Note: the PDK is modified. The flow below ran on ASAP7 with modified .lib files, in which the cells' delays, pin capacitances and power were randomly rescaled. The results are therefore not those of the original ASAP7. The other PDK files (.lef, .gds, wire RC) are unchanged.

$ cat config.mk
export PLATFORM = asap7
export DESIGN_NAME = fu_cdb_arb_flat
export DESIGN_NICKNAME = d
export VERILOG_FILES = /design/src/rtl/fu_cdb_arb_if.sv /design/src/rtl/fu_cdb_arb.sv /design/src/flat_wrapper.sv
export SDC_FILE = /design/constraint.sdc
export NUM_CORES = 1
export LEC_CHECK = 0
export ABC_CLOCK_PERIOD_IN_PS = 2510
export BUFFER_PORTS_ARGS = -buffer_cell BUFx2_ASAP7_75t_R
export CORE_UTILIZATION = 46
export CORNER = TC
export CTS_CLUSTER_DIAMETER = 25
export CTS_CLUSTER_SIZE = 40
export DETAILED_ROUTE_END_ITERATION = 10
export PLACE_DENSITY = 0.64
export SYNTH_ARGS = -nofsm -noshare
export SYNTH_HDL_FRONTEND = slang
export SYNTH_SLANG_ARGS = --single-unit
export TC_NLDM_LIB_FILES = /design/modified/asap7sc7p5t_AO_RVT_TT_nldm_211120.lib /design/modified/asap7sc7p5t_INVBUF_RVT_TT_nldm_220122.lib /design/modified/asap7sc7p5t_OA_RVT_TT_nldm_211120.lib /design/modified/asap7sc7p5t_SIMPLE_RVT_TT_nldm_211120.lib /design/modified/asap7sc7p5t_SEQ_RVT_TT_nldm_220123.lib
$ cat constraint.sdc
# times in ps, capacitances in fF
create_clock -name clk -period 2510 [get_ports clk]
set_input_delay 502 -clock clk [delete_from_list [all_inputs] [get_ports clk]]
set_output_delay 502 -clock clk [all_outputs]
set_load 1 [all_outputs]
$ cat src/rtl/fu_cdb_arb_if.sv
// Completion-arbiter bundle: execution-unit result channels, branch-resolve
// broadcast from the ROB, and the single granted writeback toward CDB/PRF/ROB.
interface fu_cdb_arb_if #(
  parameter int NUM_CH    = 4,
  parameter int DATA_W    = 64,
  parameter int PRF_IDX_W = 6,
  parameter int ROB_IDX_W = 5,
  parameter int BR_MASK_W = 5
);
  logic [NUM_CH-1:0]                 ch_vld;
  logic [NUM_CH-1:0]                 ch_rdy;
  logic [NUM_CH-1:0]                 ch_wr_en;
  logic [NUM_CH*PRF_IDX_W-1:0]       ch_tag;
  logic [NUM_CH*DATA_W-1:0]          ch_value;
  logic [NUM_CH*(ROB_IDX_W+1)-1:0]   ch_rob_idx;
  logic [NUM_CH*BR_MASK_W-1:0]       ch_br_mask;
  logic                              rob_br_recovery;
  logic                              rob_br_pred_correct;
  logic [BR_MASK_W-1:0]              rob_br_tag_fix;
  logic                              cdb_vld;
  logic [PRF_IDX_W-1:0]              cdb_tag;
  logic [DATA_W-1:0]                 cdb_value;
  logic                              rob_done;
  logic [ROB_IDX_W:0]                rob_idx;
  logic [NUM_CH-1:0]                 grant;

  modport master (
    output ch_vld, ch_wr_en, ch_tag, ch_value, ch_rob_idx, ch_br_mask,
    output rob_br_recovery, rob_br_pred_correct, rob_br_tag_fix,
    input  ch_rdy, cdb_vld, cdb_tag, cdb_value, rob_done, rob_idx, grant
  );

  modport slave (
    input  ch_vld, ch_wr_en, ch_tag, ch_value, ch_rob_idx, ch_br_mask,
    input  rob_br_recovery, rob_br_pred_correct, rob_br_tag_fix,
    output ch_rdy, cdb_vld, cdb_tag, cdb_value, rob_done, rob_idx, grant
  );
endinterface

$ cat src/rtl/fu_cdb_arb.sv
// Writeback arbiter: per-unit result FIFOs with branch-mask squash, one grant per
// cycle to CDB/PRF/ROB, optional fixed priority for ch0 and round-robin otherwise.
module fu_cdb_arb #(
  parameter int NUM_CH    = 4,
  parameter int BUF_DEPTH = 2,
  parameter int DATA_W    = 64,
  parameter int PRF_IDX_W = 6,
  parameter int ROB_IDX_W = 5,
  parameter int BR_MASK_W = 5,
  parameter int PRIO_CH0  = 1
) (
  input logic         clk,
  input logic         rst,
  fu_cdb_arb_if.slave bus
);
  localparam int DEPTH_W = $clog2(BUF_DEPTH);
  localparam int CH_W    = $clog2(NUM_CH);
  localparam int ROB_W   = ROB_IDX_W + 1;
  localparam logic [CH_W-1:0] RR_INIT  = (PRIO_CH0 != 0) ? CH_W'(1) : '0;
  localparam logic [CH_W:0]   NUM_CH_L = (CH_W+1)'(NUM_CH);

  logic [NUM_CH-1:0]    full, empty, eligible, dead_pop, pop, push;
  logic [NUM_CH-1:0]    head_wr_en;
  logic [PRF_IDX_W-1:0] head_tag   [NUM_CH];
  logic [DATA_W-1:0]    head_value [NUM_CH];
  logic [ROB_W-1:0]     head_rob   [NUM_CH];

  logic [NUM_CH-1:0]    grant;
  logic                 grant_any;
  logic [CH_W-1:0]      grant_idx;
  logic [CH_W-1:0]      rr_reg, rr_next;
  logic [CH_W:0]        cand, nxt;
  logic                 cdb_vld;

  generate
    for (genvar gi = 0; gi < NUM_CH; gi++) begin : g_ch
      logic [DEPTH_W:0]     head_reg, tail_reg;
      logic [DEPTH_W-1:0]   head_addr, tail_addr;
      logic                 wr_en_mem [BUF_DEPTH];
      logic [PRF_IDX_W-1:0] tag_mem   [BUF_DEPTH];
      logic [DATA_W-1:0]    value_mem [BUF_DEPTH];
      logic [ROB_W-1:0]     rob_mem   [BUF_DEPTH];
      logic [BR_MASK_W-1:0] mask_reg  [BUF_DEPTH];
      logic                 live_reg  [BUF_DEPTH];
      logic [BR_MASK_W-1:0] in_mask, push_mask;
      logic                 push_live, killed;

      assign head_addr = head_reg[DEPTH_W-1:0];
      assign tail_addr = tail_reg[DEPTH_W-1:0];
      assign full[gi]  = (head_reg[DEPTH_W] != tail_reg[DEPTH_W]) &&
                         (head_reg[DEPTH_W-1:0] == tail_reg[DEPTH_W-1:0]);
      assign empty[gi] = (head_reg == tail_reg);

      // A head squashed by this cycle's recovery is treated exactly like a dead head.
      assign killed       = bus.rob_br_recovery && |(mask_reg[head_addr] & bus.rob_br_tag_fix);
      assign eligible[gi] = ~empty[gi] & live_reg[head_addr] & ~killed;
      assign dead_pop[gi] = ~empty[gi] & ~eligible[gi];
      assign pop[gi]      = dead_pop[gi] | grant[gi];
      assign push[gi]     = bus.ch_vld[gi] & ~full[gi];
      assign bus.ch_rdy[gi] = ~full[gi] & ~rst;

      assign in_mask   = bus.ch_br_mask[gi*BR_MASK_W +: BR_MASK_W];
      assign push_live = ~(bus.rob_br_recovery && |(in_mask & bus.rob_br_tag_fix));
      assign push_mask = (bus.rob_br_pred_correct && !bus.rob_br_recovery) ?
                         (in_mask & ~bus.rob_br_tag_fix) : in_mask;

      assign head_wr_en[gi] = wr_en_mem[head_addr];
      assign head_tag[gi]   = tag_mem[head_addr];
      assign head_value[gi] = value_mem[head_addr];
      assign head_rob[gi]   = rob_mem[head_addr];

      always_ff @(posedge clk or posedge rst) begin
        if (rst) begin
          head_reg <= '0;
          tail_reg <= '0;
        end else begin
          if (pop[gi])  head_reg <= head_reg + 1'b1;
          if (push[gi]) tail_reg <= tail_reg + 1'b1;
        end
      end

      // Payload needs no reset: occupancy is tracked entirely by the pointers.
      always_ff @(posedge clk) begin
        for (int e = 0; e < BUF_DEPTH; e++) begin
          if (bus.rob_br_recovery && |(mask_reg[e] & bus.rob_br_tag_fix))
            live_reg[e] <= 1'b0;
          else if (bus.rob_br_pred_correct)
            mask_reg[e] <= mask_reg[e] & ~bus.rob_br_tag_fix;
        end
        if (push[gi]) begin
          wr_en_mem[tail_addr] <= bus.ch_wr_en[gi];
          tag_mem[tail_addr]   <= bus.ch_tag[gi*PRF_IDX_W +: PRF_IDX_W];
          value_mem[tail_addr] <= bus.ch_value[gi*DATA_W +: DATA_W];
          rob_mem[tail_addr]   <= bus.ch_rob_idx[gi*ROB_W +: ROB_W];
          mask_reg[tail_addr]  <= push_mask;
          live_reg[tail_addr]  <= push_live;
        end
      end
    end
  endgenerate

  always_comb begin
    grant     = '0;
    grant_any = 1'b0;
    grant_idx = '0;
    cand      = '0;
    if (!bus.rob_br_recovery) begin
      if (PRIO_CH0 != 0 && eligible[0]) begin
        grant_any = 1'b1;
      end else begin
        for (int k = 0; k < NUM_CH; k++) begin
          cand = {1'b0, rr_reg} + (CH_W+1)'(k);
          if (cand >= NUM_CH_L) cand = cand - NUM_CH_L;
          if (!grant_any && eligible[cand[CH_W-1:0]]) begin
            grant_any = 1'b1;
            grant_idx = cand[CH_W-1:0];
          end
        end
      end
      if (grant_any) grant[grant_idx] = 1'b1;
    end
  end

  // Fixed-priority ch0 grants leave the rotation untouched.
  always_comb begin
    rr_next = rr_reg;
    nxt     = '0;
    if (grant_any && !(PRIO_CH0 != 0 && grant_idx == '0)) begin
      nxt = {1'b0, grant_idx} + 1'b1;
      if (nxt >= NUM_CH_L) nxt = '0;
      if (PRIO_CH0 != 0 && nxt == '0) nxt = (CH_W+1)'(1);
      rr_next = nxt[CH_W-1:0];
    end
  end

  always_ff @(posedge clk or posedge rst) begin
    if (rst) rr_reg <= RR_INIT;
    else     rr_reg <= rr_next;
  end

  assign cdb_vld       = grant_any & head_wr_en[grant_idx];
  assign bus.grant     = grant;
  assign bus.rob_done  = grant_any;
  assign bus.rob_idx   = grant_any ? head_rob[grant_idx] : '0;
  assign bus.cdb_vld   = cdb_vld;
  assign bus.cdb_tag   = cdb_vld ? head_tag[grant_idx] : '0;
  assign bus.cdb_value = cdb_vld ? head_value[grant_idx] : '0;
endmodule

$ cat src/flat_wrapper.sv
// flat-port wrapper written by rule: the top's interface ports become plain ports
module fu_cdb_arb_flat 
#(
  parameter int NUM_CH    = 4,
  parameter int BUF_DEPTH = 2,
  parameter int DATA_W    = 64,
  parameter int PRF_IDX_W = 6,
  parameter int ROB_IDX_W = 5,
  parameter int BR_MASK_W = 5,
  parameter int PRIO_CH0  = 1
)
  (clk, rst, bus_ch_vld, bus_ch_wr_en, bus_ch_tag, bus_ch_value, bus_ch_rob_idx, bus_ch_br_mask, bus_rob_br_recovery, bus_rob_br_pred_correct, bus_rob_br_tag_fix, bus_ch_rdy, bus_cdb_vld, bus_cdb_tag, bus_cdb_value, bus_rob_done, bus_rob_idx, bus_grant);
  fu_cdb_arb_if #(.NUM_CH(NUM_CH), .DATA_W(DATA_W), .PRF_IDX_W(PRF_IDX_W), .ROB_IDX_W(ROB_IDX_W), .BR_MASK_W(BR_MASK_W)) bus_i ();
  input logic clk;
  input logic rst;
  input wire logic [$bits(bus_i.ch_vld)-1:0] bus_ch_vld;
  input wire logic [$bits(bus_i.ch_wr_en)-1:0] bus_ch_wr_en;
  input wire logic [$bits(bus_i.ch_tag)-1:0] bus_ch_tag;
  input wire logic [$bits(bus_i.ch_value)-1:0] bus_ch_value;
  input wire logic [$bits(bus_i.ch_rob_idx)-1:0] bus_ch_rob_idx;
  input wire logic [$bits(bus_i.ch_br_mask)-1:0] bus_ch_br_mask;
  input wire logic [$bits(bus_i.rob_br_recovery)-1:0] bus_rob_br_recovery;
  input wire logic [$bits(bus_i.rob_br_pred_correct)-1:0] bus_rob_br_pred_correct;
  input wire logic [$bits(bus_i.rob_br_tag_fix)-1:0] bus_rob_br_tag_fix;
  output wire logic [$bits(bus_i.ch_rdy)-1:0] bus_ch_rdy;
  output wire logic [$bits(bus_i.cdb_vld)-1:0] bus_cdb_vld;
  output wire logic [$bits(bus_i.cdb_tag)-1:0] bus_cdb_tag;
  output wire logic [$bits(bus_i.cdb_value)-1:0] bus_cdb_value;
  output wire logic [$bits(bus_i.rob_done)-1:0] bus_rob_done;
  output wire logic [$bits(bus_i.rob_idx)-1:0] bus_rob_idx;
  output wire logic [$bits(bus_i.grant)-1:0] bus_grant;
  assign bus_i.ch_vld = bus_ch_vld;
  assign bus_i.ch_wr_en = bus_ch_wr_en;
  assign bus_i.ch_tag = bus_ch_tag;
  assign bus_i.ch_value = bus_ch_value;
  assign bus_i.ch_rob_idx = bus_ch_rob_idx;
  assign bus_i.ch_br_mask = bus_ch_br_mask;
  assign bus_i.rob_br_recovery = bus_rob_br_recovery;
  assign bus_i.rob_br_pred_correct = bus_rob_br_pred_correct;
  assign bus_i.rob_br_tag_fix = bus_rob_br_tag_fix;
  assign bus_ch_rdy = bus_i.ch_rdy;
  assign bus_cdb_vld = bus_i.cdb_vld;
  assign bus_cdb_tag = bus_i.cdb_tag;
  assign bus_cdb_value = bus_i.cdb_value;
  assign bus_rob_done = bus_i.rob_done;
  assign bus_rob_idx = bus_i.rob_idx;
  assign bus_grant = bus_i.grant;
  fu_cdb_arb #(.NUM_CH(NUM_CH), .BUF_DEPTH(BUF_DEPTH), .DATA_W(DATA_W), .PRF_IDX_W(PRF_IDX_W), .ROB_IDX_W(ROB_IDX_W), .BR_MASK_W(BR_MASK_W), .PRIO_CH0(PRIO_CH0)) u_core (.clk(clk), .rst(rst), .bus(bus_i));
endmodule
$ cat asap7_excerpts/config.mk
# Some lines of asap7/config.mk
# A value set with ?= is a default, which the design's own settings replace.
export DONT_USE_CELLS          = *x1p*_ASAP7* *xp*_ASAP7*
export DONT_USE_CELLS          += SDF* ICG*
export IO_PLACER_H             ?= M4
export IO_PLACER_V             ?= M5
export PLACE_DENSITY ?= 0.60
export MIN_ROUTING_LAYER       ?= M2
export MIN_CLK_ROUTING_LAYER   ?= M4
export MAX_ROUTING_LAYER       ?= M7
$ cat asap7_excerpts/tech.lef
# Some lines of asap7/lef/asap7_tech_1x_201209.lef
LAYER M1
  TYPE ROUTING ;
  DIRECTION VERTICAL ;
  PITCH 0.036 ;
  WIDTH 0.018 ;
END M1
LAYER M2
  TYPE ROUTING ;
  DIRECTION HORIZONTAL ;
  WIDTH 0.018 ;
  PITCH 0.045 0.036 ;
END M2
LAYER M3
  TYPE ROUTING ;
  DIRECTION VERTICAL ;
  PITCH 0.036 ;
  WIDTH 0.018 ;
END M3
LAYER M4
  TYPE ROUTING ;
  DIRECTION HORIZONTAL ;
  PITCH 0.048 ;
  WIDTH 0.024 ;
END M4
LAYER M5
  TYPE ROUTING ;
  DIRECTION VERTICAL ;
  PITCH 0.048 ;
  WIDTH 0.024 ;
END M5
LAYER M6
  TYPE ROUTING ;
  DIRECTION HORIZONTAL ;
  PITCH 0.064 ;
  WIDTH 0.032 ;
END M6
LAYER M7
  TYPE ROUTING ;
  DIRECTION VERTICAL ;
  PITCH 0.064 ;
  WIDTH 0.032 ;
  TYPE ROUTING ;
  DIRECTION VERTICAL ;
END M7
# Some lines of asap7/lef/asap7sc7p5t_28_R_1x_220121a.lef
SITE asap7sc7p5t
  CLASS CORE ;
  SIZE 0.054 BY 0.270 ;
END asap7sc7p5t
$ cat asap7_excerpts/setRC.tcl
# Some lines of asap7/setRC.tcl
# kohm/um and fF/um, for estimates until the routed wires are extracted.
set_layer_rc -layer M2 -resistance 4.62311E-02 -capacitance 1.84542E-01
set_layer_rc -layer M3 -resistance 3.63251E-02 -capacitance 1.53955E-01
set_layer_rc -layer M4 -resistance 2.03083E-02 -capacitance 1.89434E-01
set_layer_rc -layer M5 -resistance 1.93005E-02 -capacitance 1.71593E-01
set_layer_rc -layer M6 -resistance 1.18619E-02 -capacitance 1.76146E-01
set_layer_rc -layer M7 -resistance 1.25311E-02 -capacitance 1.47030E-01
set_wire_rc -signal -resistance 3.23151E-02 -capacitance 1.73323E-01
set_wire_rc -clock -resistance 5.13971E-02 -capacitance 1.44549E-01
$ cat asap7_excerpts/modified/cells.lib
/* modified .lib: these are not the original PDK's values */
/* An excerpt, not the whole library; the values are the modified ones that the flow read. It holds,
   for a selection of cell families, the type with the most total area after synthesis (run 1). Some
   cells of the worst setup path after synthesis (run 1) are included. Some of that path's arcs have
   their delay table, with only the index points near the path's slews and loads. Where several
   tables fit an arc's edges, the slowest sets its delay; tables that set no delay on this path are
   left out. Further tables are examples, with their first few index points only. All files have the
   units and conditions of the first. Other cells, attributes and tables are omitted. */
/* /design/modified/asap7sc7p5t_AO_RVT_TT_nldm_211120.lib (modified) */
library (asap7sc7p5t_AO_RVT_TT_nldm_211120) {
  delay_model : table_lookup;
  capacitive_load_unit (1,ff);
  leakage_power_unit : "1pW";
  time_unit : "1ps";
  voltage_unit : "1V";
  nom_voltage : 0.7;
  lu_table_template (delay_template_7x7_x1) {
    variable_1 : input_net_transition;
    variable_2 : total_output_net_capacitance;
  }
  power_lut_template (power_template_7x7_x1) {
    variable_1 : input_transition_time;
    variable_2 : total_output_net_capacitance;
  }
  cell (AO21x1_ASAP7_75t_R) {
    area : 0.08748;
    leakage_power () {
      value : 47.3199;
    }
    pin (Y) {
      direction : output;
      function : "(A1 * A2) + (B)";
      max_capacitance : 46.08;
      internal_power () {
        related_pin : "B";
        when : "(!A1 * !A2)";
        rise_power (power_template_7x7_x1) {
          index_1 ("5, 10");
          index_2 ("0.72, 1.44, 2.88");
          values ( \
            "0.082879, 0.0862033, 0.0889249", \
            "0.0794678, 0.0826043, 0.085426" \
          );
        }
      }
    }
    pin (A1) {
      direction : input;
      capacitance : 0.66723;
    }
    pin (A2) {
      direction : input;
      capacitance : 0.684024;
    }
    pin (B) {
      direction : input;
      capacitance : 0.684884;
    }
  }
  cell (AO221x2_ASAP7_75t_R) {
    area : 0.16038;
    pin (Y) {
      direction : output;
      function : "(A1 * A2) + (B1 * B2) + (C)";
      max_capacitance : 92.16;
      timing () {
        related_pin : "B1";
        timing_sense : positive_unate;
        timing_type : combinational;
        when : "(A1 * !A2 * B2 * !C)";
        cell_fall (delay_template_7x7_x1) {
          index_1 ("20, 40");
          index_2 ("2.88, 5.76");
          values ( \
            "60.7002, 70.3597", \
            "69.577, 78.8524" \
          );
        }
      }
    }
    pin (A1) {
      direction : input;
      capacitance : 0.56562;
    }
    pin (A2) {
      direction : input;
      capacitance : 0.524561;
    }
    pin (B1) {
      direction : input;
      capacitance : 0.621071;
    }
    pin (B2) {
      direction : input;
      capacitance : 0.581659;
    }
    pin (C) {
      direction : input;
      capacitance : 0.57754;
    }
  }
}
/* /design/modified/asap7sc7p5t_INVBUF_RVT_TT_nldm_220122.lib (modified) */
library (asap7sc7p5t_INVBUF_RVT_TT_nldm_211120) {
  lu_table_template (delay_template_7x7_x1) {
    variable_1 : input_net_transition;
    variable_2 : total_output_net_capacitance;
  }
  cell (BUFx2_ASAP7_75t_R) {
    area : 0.0729;
    leakage_power () {
      value : 53.2061;
    }
    pin (Y) {
      direction : output;
      function : "A";
      max_capacitance : 92.16;
    }
    pin (A) {
      direction : input;
      capacitance : 0.448794;
    }
  }
  cell (BUFx3_ASAP7_75t_R) {
    area : 0.08748;
    pin (Y) {
      direction : output;
      function : "A";
      max_capacitance : 92.16;
      timing () {
        related_pin : "A";
        timing_sense : positive_unate;
        timing_type : combinational;
        cell_fall (delay_template_7x7_x1) {
          index_1 ("5, 10");
          index_2 ("1.44, 2.88, 5.76");
          values ( \
            "23.6281, 26.7907, 32.1281", \
            "26.0327, 29.2043, 34.5395" \
          );
        }
      }
    }
    pin (A) {
      direction : input;
      capacitance : 0.528856;
    }
  }
  cell (INVx1_ASAP7_75t_R) {
    area : 0.04374;
    leakage_power () {
      value : 18.9288;
    }
    pin (Y) {
      direction : output;
      function : "!A";
      max_capacitance : 46.08;
    }
    pin (A) {
      direction : input;
      capacitance : 0.626127;
    }
  }
  cell (INVx2_ASAP7_75t_R) {
    area : 0.05832;
    pin (Y) {
      direction : output;
      function : "!A";
      max_capacitance : 92.16;
      timing () {
        related_pin : "A";
        timing_sense : negative_unate;
        timing_type : combinational;
        cell_rise (delay_template_7x7_x1) {
          index_1 ("20, 40");
          index_2 ("1.44, 2.88, 5.76");
          values ( \
            "20.9236, 28.0083, 39.2751", \
            "28.1022, 37.9578, 52.5632" \
          );
        }
      }
    }
    pin (A) {
      direction : input;
      capacitance : 1.20474;
    }
  }
}
/* /design/modified/asap7sc7p5t_OA_RVT_TT_nldm_211120.lib (modified) */
library (asap7sc7p5t_OA_RVT_TT_nldm_211120) {
  lu_table_template (delay_template_7x7_x1) {
    variable_1 : input_net_transition;
    variable_2 : total_output_net_capacitance;
  }
  cell (OA211x2_ASAP7_75t_R) {
    area : 0.11664;
    leakage_power () {
      value : 85.5608;
    }
    pin (Y) {
      direction : output;
      function : "(A1 * B * C) + (A2 * B * C)";
      max_capacitance : 92.16;
      timing () {
        related_pin : "C";
        timing_sense : positive_unate;
        timing_type : combinational;
        when : "(A1 * A2 * B)";
        cell_fall (delay_template_7x7_x1) {
          index_1 ("10, 20, 40");
          index_2 ("1.44, 2.88, 5.76");
          values ( \
            "46.764, 51.6989, 59.4915", \
            "50.9458, 55.8755, 63.6318", \
            "60.2265, 65.1489, 72.9528" \
          );
        }
      }
    }
    pin (A1) {
      direction : input;
      capacitance : 0.488092;
    }
    pin (A2) {
      direction : input;
      capacitance : 0.516908;
    }
    pin (B) {
      direction : input;
      capacitance : 0.393812;
    }
    pin (C) {
      direction : input;
      capacitance : 0.404454;
    }
  }
}
/* /design/modified/asap7sc7p5t_SIMPLE_RVT_TT_nldm_211120.lib (modified) */
library (asap7sc7p5t_SIMPLE_RVT_TT_nldm_211120) {
  lu_table_template (delay_template_7x7_x1) {
    variable_1 : input_net_transition;
    variable_2 : total_output_net_capacitance;
  }
  power_lut_template (power_template_7x7_x1) {
    variable_1 : input_transition_time;
    variable_2 : total_output_net_capacitance;
  }
  cell (AND2x2_ASAP7_75t_R) {
    area : 0.08748;
    leakage_power () {
      value : 94.3652;
    }
    pin (Y) {
      direction : output;
      function : "(A * B)";
      max_capacitance : 92.16;
    }
    pin (A) {
      direction : input;
      capacitance : 0.449493;
    }
    pin (B) {
      direction : input;
      capacitance : 0.489479;
    }
  }
  cell (AND4x1_ASAP7_75t_R) {
    area : 0.10206;
    pin (Y) {
      direction : output;
      function : "(A * B * C * D)";
      max_capacitance : 46.08;
      timing () {
        related_pin : "B";
        timing_sense : positive_unate;
        timing_type : combinational;
        cell_rise (delay_template_7x7_x1) {
          index_1 ("10, 20, 40");
          index_2 ("0.72, 1.44");
          values ( \
            "55.513, 63.4491", \
            "59.6797, 67.5966", \
            "68.0636, 76.0738" \
          );
        }
      }
    }
    pin (A) {
      direction : input;
      capacitance : 0.552997;
    }
    pin (B) {
      direction : input;
      capacitance : 0.513845;
    }
    pin (C) {
      direction : input;
      capacitance : 0.510853;
    }
    pin (D) {
      direction : input;
      capacitance : 0.528034;
    }
  }
  cell (NAND2x1_ASAP7_75t_R) {
    area : 0.08748;
    leakage_power () {
      value : 43.793;
    }
    pin (Y) {
      direction : output;
      function : "(!A) + (!B)";
      max_capacitance : 46.08;
    }
    pin (A) {
      direction : input;
      capacitance : 0.871361;
    }
    pin (B) {
      direction : input;
      capacitance : 0.871491;
    }
  }
  cell (NAND3x1_ASAP7_75t_R) {
    area : 0.16038;
    pin (Y) {
      direction : output;
      function : "(!A) + (!B) + (!C)";
      max_capacitance : 46.08;
      timing () {
        related_pin : "C";
        timing_sense : negative_unate;
        timing_type : combinational;
        cell_rise (delay_template_7x7_x1) {
          index_1 ("5, 10, 20");
          index_2 ("0.72, 1.44");
          values ( \
            "22.9293, 27.7598", \
            "25.577, 30.5302", \
            "31.4898, 36.2227" \
          );
        }
      }
    }
    pin (A) {
      direction : input;
      capacitance : 1.13835;
    }
    pin (B) {
      direction : input;
      capacitance : 1.10909;
    }
    pin (C) {
      direction : input;
      capacitance : 1.06304;
    }
  }
  cell (NOR2x1_ASAP7_75t_R) {
    area : 0.08748;
    leakage_power () {
      value : 32.0045;
    }
    pin (Y) {
      direction : output;
      function : "(!A * !B)";
      max_capacitance : 46.08;
      internal_power () {
        related_pin : "B";
        rise_power (power_template_7x7_x1) {
          index_1 ("5, 10, 20");
          index_2 ("0.72, 1.44, 2.88");
          values ( \
            "0.335279, 0.34185, 0.346572", \
            "0.324649, 0.33476, 0.337565", \
            "0.317351, 0.322738, 0.328724" \
          );
        }
      }
    }
    pin (A) {
      direction : input;
      capacitance : 0.831129;
    }
    pin (B) {
      direction : input;
      capacitance : 0.844259;
    }
  }
  cell (NOR3x1_ASAP7_75t_R) {
    area : 0.16038;
    pin (Y) {
      direction : output;
      function : "(!A * !B * !C)";
      max_capacitance : 46.08;
      timing () {
        related_pin : "B";
        timing_sense : negative_unate;
        timing_type : combinational;
        cell_fall (delay_template_7x7_x1) {
          index_1 ("10, 20");
          index_2 ("0.72, 1.44");
          values ( \
            "21.9819, 26.5013", \
            "27.9379, 32.6823" \
          );
        }
      }
    }
    pin (A) {
      direction : input;
      capacitance : 1.09215;
    }
    pin (B) {
      direction : input;
      capacitance : 1.06091;
    }
    pin (C) {
      direction : input;
      capacitance : 1.02522;
    }
  }
  cell (OR3x1_ASAP7_75t_R) {
    area : 0.08748;
    leakage_power () {
      value : 51.369;
    }
    pin (Y) {
      direction : output;
      function : "(A) + (B) + (C)";
      max_capacitance : 46.08;
    }
    pin (A) {
      direction : input;
      capacitance : 0.591509;
    }
    pin (B) {
      direction : input;
      capacitance : 0.553062;
    }
    pin (C) {
      direction : input;
      capacitance : 0.553348;
    }
  }
  cell (OR4x2_ASAP7_75t_R) {
    area : 0.11664;
    pin (Y) {
      direction : output;
      function : "(A) + (B) + (C) + (D)";
      max_capacitance : 92.16;
      timing () {
        related_pin : "C";
        timing_sense : positive_unate;
        timing_type : combinational;
        cell_fall (delay_template_7x7_x1) {
          index_1 ("10, 20, 40");
          index_2 ("5.76, 11.52, 23.04");
          values ( \
            "78.241, 94.4314, 122.344", \
            "80.958, 97.1529, 125.068", \
            "86.1334, 102.345, 130.24" \
          );
        }
      }
    }
    pin (A) {
      direction : input;
      capacitance : 0.594252;
    }
    pin (B) {
      direction : input;
      capacitance : 0.551577;
    }
    pin (C) {
      direction : input;
      capacitance : 0.548324;
    }
    pin (D) {
      direction : input;
      capacitance : 0.565738;
    }
  }
  cell (TIEHIx1_ASAP7_75t_R) {
    area : 0.04374;
    leakage_power () {
      value : 0.394575;
    }
    pin (H) {
      direction : output;
      function : "1";
    }
  }
  cell (XNOR2x2_ASAP7_75t_R) {
    area : 0.16038;
    leakage_power () {
      value : 132.461;
    }
    pin (Y) {
      direction : output;
      function : "(A * B) + (!A * !B)";
      max_capacitance : 92.16;
      timing () {
        related_pin : "A";
        timing_sense : positive_unate;
        timing_type : combinational;
        when : "B";
        cell_rise (delay_template_7x7_x1) {
          index_1 ("5, 10, 20");
          index_2 ("1.44, 2.88");
          values ( \
            "39.1022, 45.7012", \
            "41.1639, 47.7621", \
            "45.1782, 51.7545" \
          );
        }
      }
    }
    pin (A) {
      direction : input;
      capacitance : 0.87539;
    }
    pin (B) {
      direction : input;
      capacitance : 0.846313;
    }
  }
}
/* /design/modified/asap7sc7p5t_SEQ_RVT_TT_nldm_220123.lib (modified) */
library (asap7sc7p5t_SEQ_RVT_TT_nldm_220123) {
  lu_table_template (delay_template_7x7) {
    variable_1 : input_net_transition;
    variable_2 : total_output_net_capacitance;
  }
  power_lut_template (passive_power_template_7x1) {
    variable_1 : input_transition_time;
  }
  cell (DFFHQNx1_ASAP7_75t_R) {
    area : 0.2916;
    leakage_power () {
      value : 156.221;
    }
    pin (QN) {
      direction : output;
      function : "IQN";
      max_capacitance : 46.08;
      timing () {
        related_pin : "CLK";
        timing_sense : non_unate;
        timing_type : rising_edge;
        cell_rise (delay_template_7x7) {
          index_1 ("5, 10");
          index_2 ("0.72, 1.44, 2.88");
          values ( \
            "67.0464, 74.0147, 85.3637", \
            "69.5142, 76.4903, 87.8418" \
          );
        }
      }
    }
    pin (CLK) {
      direction : input;
      capacitance : 0.436757;
      internal_power () {
        when : "(!D * !QN)";
        fall_power (passive_power_template_7x1) {
          index_1 ("5, 10");
          values ( \
            "0.516453, 0.513365" \
          );
        }
      }
    }
    pin (D) {
      direction : input;
      capacitance : 0.514116;
    }
    ff (IQN,IQNN) {
      clocked_on : "CLK";
      next_state : "!D";
    }
  }
}
# results with the modified .lib
## Word-level counts from Yosys, hierarchy flattened

Memories as Yosys holds them, arrays and structs flattened.
Cells that the tools add are included.
W data, S select, Z words.

- Register bits: 18
- RAM bits: 664
- Input bits: 341
- Output and inout port bits: 86
- Word-level logic and storage cells: 305
- Memories: 24

Memories:

| name | words | width | rd ports | clocked after Yosys merged registers in | wr ports | line | text |
|---|---|---|---|---|---|---|---|
| u_core.g_ch[0].value_mem | 2 | 64 | 1 | 0 | 1 | fu_cdb_arb.sv:41 | `logic [DATA_W-1:0] value_mem [BUF_DEPTH];` |
| u_core.g_ch[1].value_mem | 2 | 64 | 1 | 0 | 1 | fu_cdb_arb.sv:41 |  |
| u_core.g_ch[2].value_mem | 2 | 64 | 1 | 0 | 1 | fu_cdb_arb.sv:41 |  |
| u_core.g_ch[3].value_mem | 2 | 64 | 1 | 0 | 1 | fu_cdb_arb.sv:41 |  |
| u_core.g_ch[0].rob_mem | 2 | 6 | 1 | 0 | 1 | fu_cdb_arb.sv:42 | `logic [ROB_W-1:0] rob_mem [BUF_DEPTH];` |
| u_core.g_ch[0].tag_mem | 2 | 6 | 1 | 0 | 1 | fu_cdb_arb.sv:40 | `logic [PRF_IDX_W-1:0] tag_mem [BUF_DEPTH];` |
| +18 memories | n/a | n/a | n/a | n/a | n/a | n/a |  |

- Add/sub/neg operators: 16
- Order comparisons: 13
- Equality and inequality tests: 12
- Mux-type cells: 106
- Bitwise operators: 76
- Reductions and logical operators: 49

Operator list:

| cell | number |
|---|---|
| $mux W64 | 3 |
| $and A5 B5 Y5 | 28 |
| $bmux W64 S2 | 1 |
| $reduce_or A5 Y1 | 16 |
| $mux W1 | 60 |
| $mux W2 | 20 |
| $mux W6 | 6 |
| $logic_and A1 B1 Y1 | 26 |
| $bmux W6 S2 | 2 |
| $and A1 B1 Y1 | 21 |
| $not A1 Y1 | 21 |
| $mux W5 | 4 |
| $lt A2 B3 Y1 const B | 6 |
| $add A2 B1 Y2 const B | 8 |
| $ge A3 B3 Y1 const B | 5 |
| $bmux W1 S2 | 5 |
| $eq A2 B2 Y1 | 4 |
| $mux W4 | 2 |
| $sub A2 B1 Y2 const B | 4 |
| $add A2 B1 Y3 const B | 2 |
| $add A2 B2 Y3 const B | 2 |
| $mux W3 | 2 |
| $logic_not A1 Y1 | 5 |
| $not A5 Y5 | 1 |
| 9 further kinds | 18 |

## Longest topological paths before layout

Gate-level depths: netlist (run 1).
An unclocked memory read counts as a cell.

- Depth in word-level cells: 35
- Gate-level depth with buffers: 14
- Depth with buffers taken out: 11

## Worst setup path before layout (run 1)

Ideal clock, no wire load.

- Kind: input-to-output
- Start point: input port bus_rob_br_tag_fix[3]
- End point: output port bus_cdb_tag[0]
- Arrival time: 1079.0 ps
- Setup slack: 929.0 ps
- Stages: 13
- Buffers on the path: 4
- Path through: BUFx3 INVx2 OA222x2 NAND2x1 AO221x2 BUFx6f NAND3x1 AND4x1 BUFx6f NOR3x1 OR4x2 BUFx6f OA211x2

- Longest elaborated chain between the ends: 31
- Elaborated cells between the ends (all ways): 62
- Those cells by class: 34 x mux; 14 x bitwise; 14 x reduce/logical

Ends and longest elaborated chain:

| what | line | text |
|---|---|---|
| from (decl) | flat_wrapper.sv:24 | `input wire logic [$bits(bus_i.rob_br_tag_fix)-1:0] bus_rob_br_tag_fix;` |
| $and A5 B5 Y5 | fu_cdb_arb.sv:55 | `assign killed = bus.rob_br_recovery && \|(mask_reg[head_addr] & bus.rob_br_tag_fix);` |
| $reduce_or A5 Y1 | fu_cdb_arb.sv:55 |  |
| $logic_and A1 B1 Y1 | fu_cdb_arb.sv:55 |  |
| $not A1 Y1 | fu_cdb_arb.sv:56 | `assign eligible[gi] = ~empty[gi] & live_reg[head_addr] & ~killed;` |
| $and A1 B1 Y1 | fu_cdb_arb.sv:56 |  |
| $bmux W1 S2 | fu_cdb_arb.sv:114 | `if (!grant_any && eligible[cand[CH_W-1:0]]) begin` |
| $mux W1 (not written as such) | fu_cdb_arb.sv:114 |  |
| $mux W1 | fu_cdb_arb.sv:114 |  |
| [... 13 more ...] | n/a |  |
| $logic_and A1 B1 Y1 | fu_cdb_arb.sv:114 |  |
| $mux W2 | fu_cdb_arb.sv:114 |  |
| $mux W2 | fu_cdb_arb.sv:108 | `if (PRIO_CH0 != 0 && eligible[0]) begin` |
| $mux W2 (2 in series) | fu_cdb_arb.sv:107 | `if (!bus.rob_br_recovery) begin` |
| $not A2 Y3 (not written as such) | fu_cdb_arb.sv:146 | `assign bus.cdb_tag = cdb_vld ? head_tag[grant_idx] : '0;` |
| $bmux W6 S2 | fu_cdb_arb.sv:146 |  |
| $mux W6 (not written as such) (2 in series) | fu_cdb_arb.sv:146 |  |
| $mux W6 * | fu_cdb_arb.sv:146 |  |
| to (decl) | flat_wrapper.sv:27 | `output wire logic [$bits(bus_i.cdb_tag)-1:0] bus_cdb_tag;` |

Mark *: on every way between the ends. The rest lies on a longest branch, timed or not. The select of a mux whose other input is x is not followed.

## The excerpt's cells in the synthesized netlist (run 1)

Instances and area:

| cell | number | total area (um2) |
|---|---|---|
| DFFHQNx1 | 664 | 193.622 |
| AO21x1 | 704 | 61.586 |
| NOR2x1 | 516 | 45.140 |
| NAND2x1 | 327 | 28.606 |
| OA211x2 | 226 | 26.361 |
| AND2x2 | 256 | 22.395 |
| BUFx2 | 266 | 19.391 |
| INVx1 | 286 | 12.510 |
| XNOR2x2 | 16 | 2.566 |
| OR3x1 | 10 | 0.875 |
| BUFx3 | 7 | 0.612 |
| INVx2 | 8 | 0.467 |
| AO221x2 | 2 | 0.321 |
| NOR3x1 | 2 | 0.321 |
| NAND3x1 | 1 | 0.160 |
| OR4x2 | 1 | 0.117 |
| AND4x1 | 1 | 0.102 |
| TIEHIx1 | 1 | 0.044 |
| types not in the excerpt (27) | 346 | 46.394 |
| all cells | 3640 | 461.588 |

## Worst setup path after synthesis (run 1), arc by arc

Ideal clock, no wire load.

- Kind: input-to-output
- Input arrival: 502.0 ps

Arc by arc:

| cell | pins | edges | input transition (ps) | output load (fF) | arc delay (ps) | arrival at the output (ps) |
|---|---|---|---|---|---|---|
| BUFx3 | A -> Y | fall -> fall | 0.0 | 4.46 | 27.3 | 529.3 |
| INVx2 | A -> Y | fall -> rise | 20.9 | 3.63 | 31.4 | 560.7 |
| OA222x2 | A2 -> Y | rise -> rise | 38.4 | 0.87 | 49.9 | 610.6 |
| NAND2x1 | A -> Y | rise -> fall | 16.1 | 1.94 | 22.1 | 632.6 |
| AO221x2 | B1 -> Y | fall -> fall | 26.2 | 3.43 | 65.3 | 697.9 |
| BUFx6f | A -> Y | fall -> fall | 31.5 | 6.94 | 39.4 | 737.4 |
| NAND3x1 | C -> Y | fall -> rise | 18.8 | 0.51 | 29.4 | 766.7 |
| AND4x1 | B -> Y | rise -> rise | 38.7 | 1.01 | 70.7 | 837.5 |
| BUFx6f | A -> Y | rise -> rise | 33.7 | 5.48 | 36.0 | 873.5 |
| NOR3x1 | B -> Y | rise -> fall | 18.6 | 0.55 | 26.0 | 899.5 |
| OR4x2 | C -> Y | fall -> fall | 29.5 | 7.56 | 88.5 | 987.9 |
| BUFx6f | A -> Y | fall -> fall | 52.0 | 3.96 | 43.5 | 1031.5 |
| OA211x2 | C -> Y | fall -> fall | 15.5 | 1.00 | 47.6 | 1079.0 |

- Arrival time: 1079.0 ps
- Required time: 2008.0 ps
- Setup slack: 929.0 ps

# results with the modified .lib
==> results of run 1 <==
## worst max-delay path, cell delays in order
cell     delay [ps]
BUFx2            48
INVx1           136
AOI21x1          65
AO221x2         103
NAND3x1          54
AND4x1           76
BUFx6f           79
NOR3x1           67
OR4x2           104
BUFx3           104
OA211x2         110
BUFx2            35
## metrics by stage
step	worst slack (ps)	total power, mW
6_report	471	1.90
5_1_grt	441	1.97
4_1_cts	499	1.90
3_5_place_dp	500	1.73
3_3_place_gp	516	1.73
2_1_floorplan	929	1.59
## worst max-delay path by stage
stage	startpoint	end	slack (ps)	cells past startpoint
after floorplan	bus_rob_br_tag_fix[3]	bus_cdb_tag[0]	929	13
after global placement	bus_rob_br_recovery	bus_cdb_value[27]	516	12
after detailed placement	bus_rob_br_recovery	bus_cdb_value[28]	500	12
after CTS	bus_rob_br_recovery	bus_cdb_value[28]	499	12
after global routing	bus_rob_br_recovery	bus_cdb_value[28]	441	12
final	bus_rob_br_recovery	bus_cdb_value[28]	471	12
## where the power goes
part,leakage [nW],switching (mW),internal (mW)
clock network,4.22,0.0946,0.0866
logic,109,0.515,0.541
registers,106,0.0965,0.564
## cell type report
cell class	instances	share of cell area, %
Clock inverter	2	0.177
Clock buffer	25	1.34
Inverter	296	2.68
Multi-Input combinational cell	2373	45.8
Sequential cell	682	40.6
Tie cell	18	0.160
Tap cell	293	1.73
Timing Repair Buffer	480	7.47
## cell usage after synthesis, types with 18 or more instances
cell type | instances | area share, %
AO21x1 | 704 | 13
DFFHQNx1 | 664 | 42
NOR2x1 | 516 | 9.8
NAND2x1 | 327 | 6.2
INVx1 | 286 | 2.7
BUFx2 | 266 | 4.2
AND2x2 | 256 | 4.9
OA211x2 | 226 | 5.7
OA21x2 | 105 | 2.3
AO32x1 | 79 | 2.0
AO221x1 | 46 | 1.5
DFFASRHQNx1 | 18 | 1.5
## layer usage
| layer | wire, microns | track usage, % | up-vias |
|---|---|---|---|
| M1 | - | - | 12600 |
| M5 | 624 | 3.89 | 4 |
| M7 | 0 | 0 | - |
| M2 | 4640 | 28.5 | 17600 |
| M4 | 1270 | 3.90 | 324 |
| M3 | 5030 | 21.7 | 1906 |
| M6 | 0 | 0 | 0 |
## cells by family (layout without fill, tap and decap cells)
logic type / count (synthesis) / count (layout) / share of synthesized area, %
AOI/OAI and AO/OA: 1211 / 1211 / 26.5
xor gates and xnor gates: 21 / 21 / 0.739
other: 1 / 18 / 0.00948
and+or+nand+nor: 1141 / 1141 / 21.7
buffers and inverters: 584 / 803 / 7.63
DFF: 682 / 682 / 43.4
## placed cells by master (no fill, tap or decap), types with 10 or more instances in the layout
master         n
INVx1        285
BUFx2        430
BUFx3         36
XNOR2x2       16
OA21x2       105
AND2x2       256
AO221x1       46
AO32x1        79
BUFx16f       18
OR3x1         10
AO21x1       704
OA211x2      226
TIEHIx1       18
DFFASRHQNx1   18
NAND2x1      327
NOR2x1       516
DFFHQNx1     664
OAI21x1       10
BUFx6f        18
AND3x1        14
==> flow_summary_export.csv, run 1 <==
group,metric,value,unit
sta,worst_slew_pin_slew,292,ps
sta,fmax,0.490,GHz
worst_setup_path,rr_endpoint,"u_core.g_ch[3].head_reg[1]",
sta,rsz0062_at_grt,"false",
layout,regArea,200,sq um
route,wl,11.6,mm
sta,setup_viol,0,
layout,instances_no_fill,4169,
clocking,clock_latency,148,ps
global_routing,grt_pass1_vias,28600,
layout,largest-register,"u_core.g_ch.value_mem",
clocking,cts_setup_buffers,0,
route,via_per_inst,7.78,
synthesis,async_flop_share,2.64,%
layout,syn2layout_area_growth,6.84,%
floorplan,dieArea,1130,sq um
power_and_ir_drop,peakVddDrop,1.20,mV
clocking,cts_resized,0,
synthesis,netlist_area,462,sq um
floorplan,die_w,33.7,microns
global_routing,track_usage,11.8,%
floorplan,rows,117,
worst_setup_path,critPathMaxFanout,80,
clocking,cts_buffers,21,
route,antenna_left,0,
synthesis,ys_seq_elements,682,
worst_setup_path,cp-start-kind,"input pin",
power_and_ir_drop,p_leak,219,nW
placed_design,port-buffer-count,426,
floorplan,start_util,46.2,%
worst_setup_path,endpoint_kind,"primary output",
floorplan,core_area,1000,sq um
layout,drive_above_1_share,29.8,%
clocking,clock-root-buffer,"BUFx8",
sta,relSlewSlack,8.68,%
worst_setup_path,crit_required,2008,ps
synthesis,ys.flop_type,"DFFHQNx1",
sta,finalCritPeriodShare,81.2,%
route,firstDrtPassIters,4,
worst_setup_path,crit_type,"input pin to primary output",
layout,reg_top3,"u_core.g_ch.value_mem x512, u_core.g_ch.rob_mem x48, u_core.g_ch.tag_mem x48",
synthesis,yosysUniqueCellTypes,45,
layout,antenna_cells,0,
placed_design,dpl_cell_area,486,sq um
sta,finalHoldViolations,0,
global_routing,overflow,0,
clocking,clk_path_buf_depth,3,
placed_design,dp_cells,4142,
worst_hold_path,hold_path_end,"u_core.g_ch[0].live_reg[0]",
global_routing,grt_max_degree,86,
clocking,clk_pin_slew_worst_paths,35,ps
power_and_ir_drop,powerDensity,3850,nW/um^2
placed_design,gp_congestion,0.564,
route,vias,32400,
worst_hold_path,hold_path.class,"register to register",
worst_setup_path,worst_r2r_path_depth,10,
global_routing,grt_first_pass_wirelength,16.9,mm
layout,nets,4213,
sta,fin_skew,21.9,ps
sta,finalMaxSlewViolations,0,
sta,min_period,2039,ps
synthesis,yosys_warnings,1,
worst_hold_path,hold_start,"u_core.g_ch[0].live_reg[0]",
route,drt-initial-drc-count,918,
clocking,cts_tree,"done",
worst_setup_path,arrival,1537,ps
layout,largest_reg_flops,512,
sta,fin_tns_setup,0,ps
worst_hold_path,min_path_cells,1,
flow_run,drv_cap,0,
layout,multiInputGateArea,226,sq um
placed_design,post-dp-hpwl,8.03,mm
route,post-route-drc-count,0,
worst_setup_path,reg2reg_slack,1655,ps
worst_setup_path,r2r-start,"u_core.g_ch[1].head_reg[0]",
clocking,htreeDepth,1,
route,avgRoutedWirePerCell,2.77,microns
sta,hold_slack,73.9,ps
floorplan,num_io_pins,427,
layout,final.fill_count,5282,
layout,finalInstanceArea,493,sq um
run_status,outcome,"completed",
synthesis,synth.avg_cell_area,0.127,sq um
floorplan,die_y,33.7,microns
clocking,clkSinkCount,682,
synthesis,seq_area_frac_synth,43.4,%
layout,fin_util,49.3,%
synthesis,synthCells,3640,
clocking,cts_hold_buf,0,
(Power assumes the default switching activity.)
==> run 2: changes to the inputs <==
ABC_CLOCK_PERIOD_IN_PS = 1720   (was 2510)
PLACE_DENSITY = 0.67   (was 0.64)
clock period = 1720 ps   (was 2510 ps; I/O delays follow)
# results with the modified .lib
==> flow_summary_export.csv, run 2 (synthesis gave the netlist of run 1 again) <==
group,metric,value,unit
clocking,clock_latency,141,ps
route,avgRoutedWirePerCell,2.74,microns
worst_setup_path,endpoint_kind,"primary output",
floorplan,dieArea,1130,sq um
clocking,clk_pin_slew_worst_paths,37,ps
placed_design,gp_congestion,0.581,
run_status,outcome,"completed",
worst_setup_path,r2r-start,"u_core.g_ch[3].head_reg[0]",
clocking,clkSinkCount,682,
route,via_per_inst,7.73,
placed_design,port-buffer-count,426,
route,route.m4.wl,1.19,mm
worst_hold_path,hold_path.class,"register to register",
clocking,cts_tree,"done",
clocking,cts_resized,0,
floorplan,die_w,33.7,microns
clocking,cts_buffers,21,
layout,drive_above_1_share,29.8,%
sta,fin_skew,16.4,ps
floorplan,num_io_pins,427,
floorplan,rows,117,
clocking,htreeDepth,1,
sta,relSlewSlack,2.38,%
route,vias,32200,
sta,fin_tns_setup,0,ps
layout,mostFrequentLayoutCells,"704 x AO21x1, 664 x DFFHQNx1, 516 x NOR2x1, 431 x BUFx2, 327 x NAND2x1",
flow_run,drv_cap,0,
clocking,cts_setup_buffers,0,
worst_setup_path,critPathMaxFanout,34,
power_and_ir_drop,peakVddDrop,2.13,mV
sta,hold_slack,74.1,ps
worst_hold_path,hold_path_end,"u_core.g_ch[0].live_reg[0]",
global_routing,overflow,0,
worst_setup_path,crit_type,"input pin to primary output",
worst_setup_path,crit_required,1376,ps
layout,final_common_cell,"AO21x1",
floorplan,start_util,46.2,%
worst_hold_path,hold_start,"u_core.g_ch[0].live_reg[0]",
sta,finalCritPeriodShare,91.7,%
clocking,clock-root-buffer,"BUFx8",
layout,finalInstanceArea,493,sq um
layout,largest_reg_flops,512,
layout,nets,4214,
sta,worst_slew_pin_slew,312,ps
power_and_ir_drop,powerDensity,5610,nW/um^2
route,drt-initial-drc-count,753,
floorplan,die_y,33.7,microns
floorplan,core_area,1000,sq um
worst_hold_path,min_path_cells,1,
global_routing,grt_first_pass_wirelength,16.8,mm
placed_design,dpl_cell_area,486,sq um
sta,min_period,1577,ps
sta,finalHoldViolations,0,
global_routing,grt_max_degree,85,
worst_setup_path,arrival,1233,ps
worst_setup_path,worst_r2r_path_depth,10,
placed_design,post-dp-hpwl,7.99,mm
global_routing,track_usage,11.7,%
layout,largest-register,"u_core.g_ch.value_mem",
clocking,cts_hold_buf,0,
route,routed-wl-m3,5.06,mm
sta,setup_viol,0,
power_and_ir_drop,p_leak,219,nW
sta,fmax,0.634,GHz
layout,reg_top3,"u_core.g_ch.value_mem x512, u_core.g_ch.rob_mem x48, u_core.g_ch.tag_mem x48",
route,antenna_left,0,
layout,syn2layout_area_growth,6.87,%
route,m2Wirelength,4.52,mm
route,firstDrtPassIters,4,
global_routing,grt_pass1_vias,28700,
clocking,clk_path_buf_depth,3,
layout,antenna_cells,0,
sta,rsz0062_at_grt,"false",
route,post-route-drc-count,0,
worst_setup_path,reg2reg_slack,823,ps
sta,finalMaxSlewViolations,0,
worst_setup_path,cp-start-kind,"input pin",
route,wl,11.4,mm
worst_setup_path,rr_endpoint,"u_core.g_ch[2].head_reg[1]",
==> run 2: worst max-delay path by stage <==
| stage | startpoint | end | slack [ps] | cells after the start |
|---|---|---|---|---|
| after floorplan | bus_rob_br_tag_fix[3] | bus_cdb_tag[0] | 455 | 13 |
| after detailed placement | bus_rob_br_tag_fix[2] | bus_cdb_value[30] | 175 | 13 |
| after CTS | bus_rob_br_tag_fix[2] | bus_cdb_value[33] | 175 | 13 |
| after global placement | bus_rob_br_tag_fix[2] | bus_cdb_value[33] | 187 | 13 |
| final | bus_rob_br_tag_fix[2] | bus_cdb_value[33] | 143 | 13 |
| after global routing | bus_rob_br_tag_fix[2] | bus_cdb_value[33] | 121 | 13 |
==> run 2: critical path: stages <==
cell and delay, ps:
BUFx2 45, INVx2 68, OA222x2 66, AOI21x1 26, AO221x2 91, OA211x2 72, OAI21x1 93, OR2x2 83
INVx4 62, BUFx6f 62, AO32x1 81, OA211x2 44, BUFx2 35
==> run 2: cell type report <==
| class | instances | area (sq um) |
|---|---|---|
| clock buffer | 26 | 6.66 |
| clock inverter | 1 | 0.554 |
| fill | 5259 | 506 |
| inverter | 296 | 13.2 |
| multi-input combinational | 2373 | 226 |
| sequential | 682 | 200 |
| tap | 293 | 8.54 |
| tie | 18 | 0.787 |
| timing repair buffer | 481 | 37.2 |
==> run 2: power breakdown <==
part | total, mW | internal (mW) | leakage, nW | switching (mW)
Combinational | 1.54 | 0.793 | 109 | 0.750
Sequential | 0.963 | 0.823 | 106 | 0.140
Clock | 0.263 | 0.127 | 4.20 | 0.136
==> run 2: per-stage QoR <==
| step | total power [mW] | setup slack [ps] | utilization (%) | cells |
|---|---|---|---|---|
| global placement | 2.51 | 187 | 48.6 | 4143 |
| global route | 2.87 | 121 | 49.3 | 4170 |
| floorplan | 2.33 | 455 | - | 3657 |
| detailed placement | 2.51 | 175 | 48.6 | 4143 |
| finish | 2.77 | 143 | 49.3 | 4170 |
| CTS | 2.76 | 175 | 49.3 | 4170 |
==> run 2: layer usage <==
| layer | global-route usage (%) | part of all wire (%) | vias to the layer above |
|---|---|---|---|
| M1 | - | - | 12600 |
| M2 | 27.6 | 40 | 17500 |
| M3 | 22.0 | 44 | 1805 |
| M4 | 3.82 | 10 | 333 |
| M5 | 3.94 | 5.6 | 4 |
| M6 | 0 | 0 | 0 |
| M7 | 0 | 0 | - |
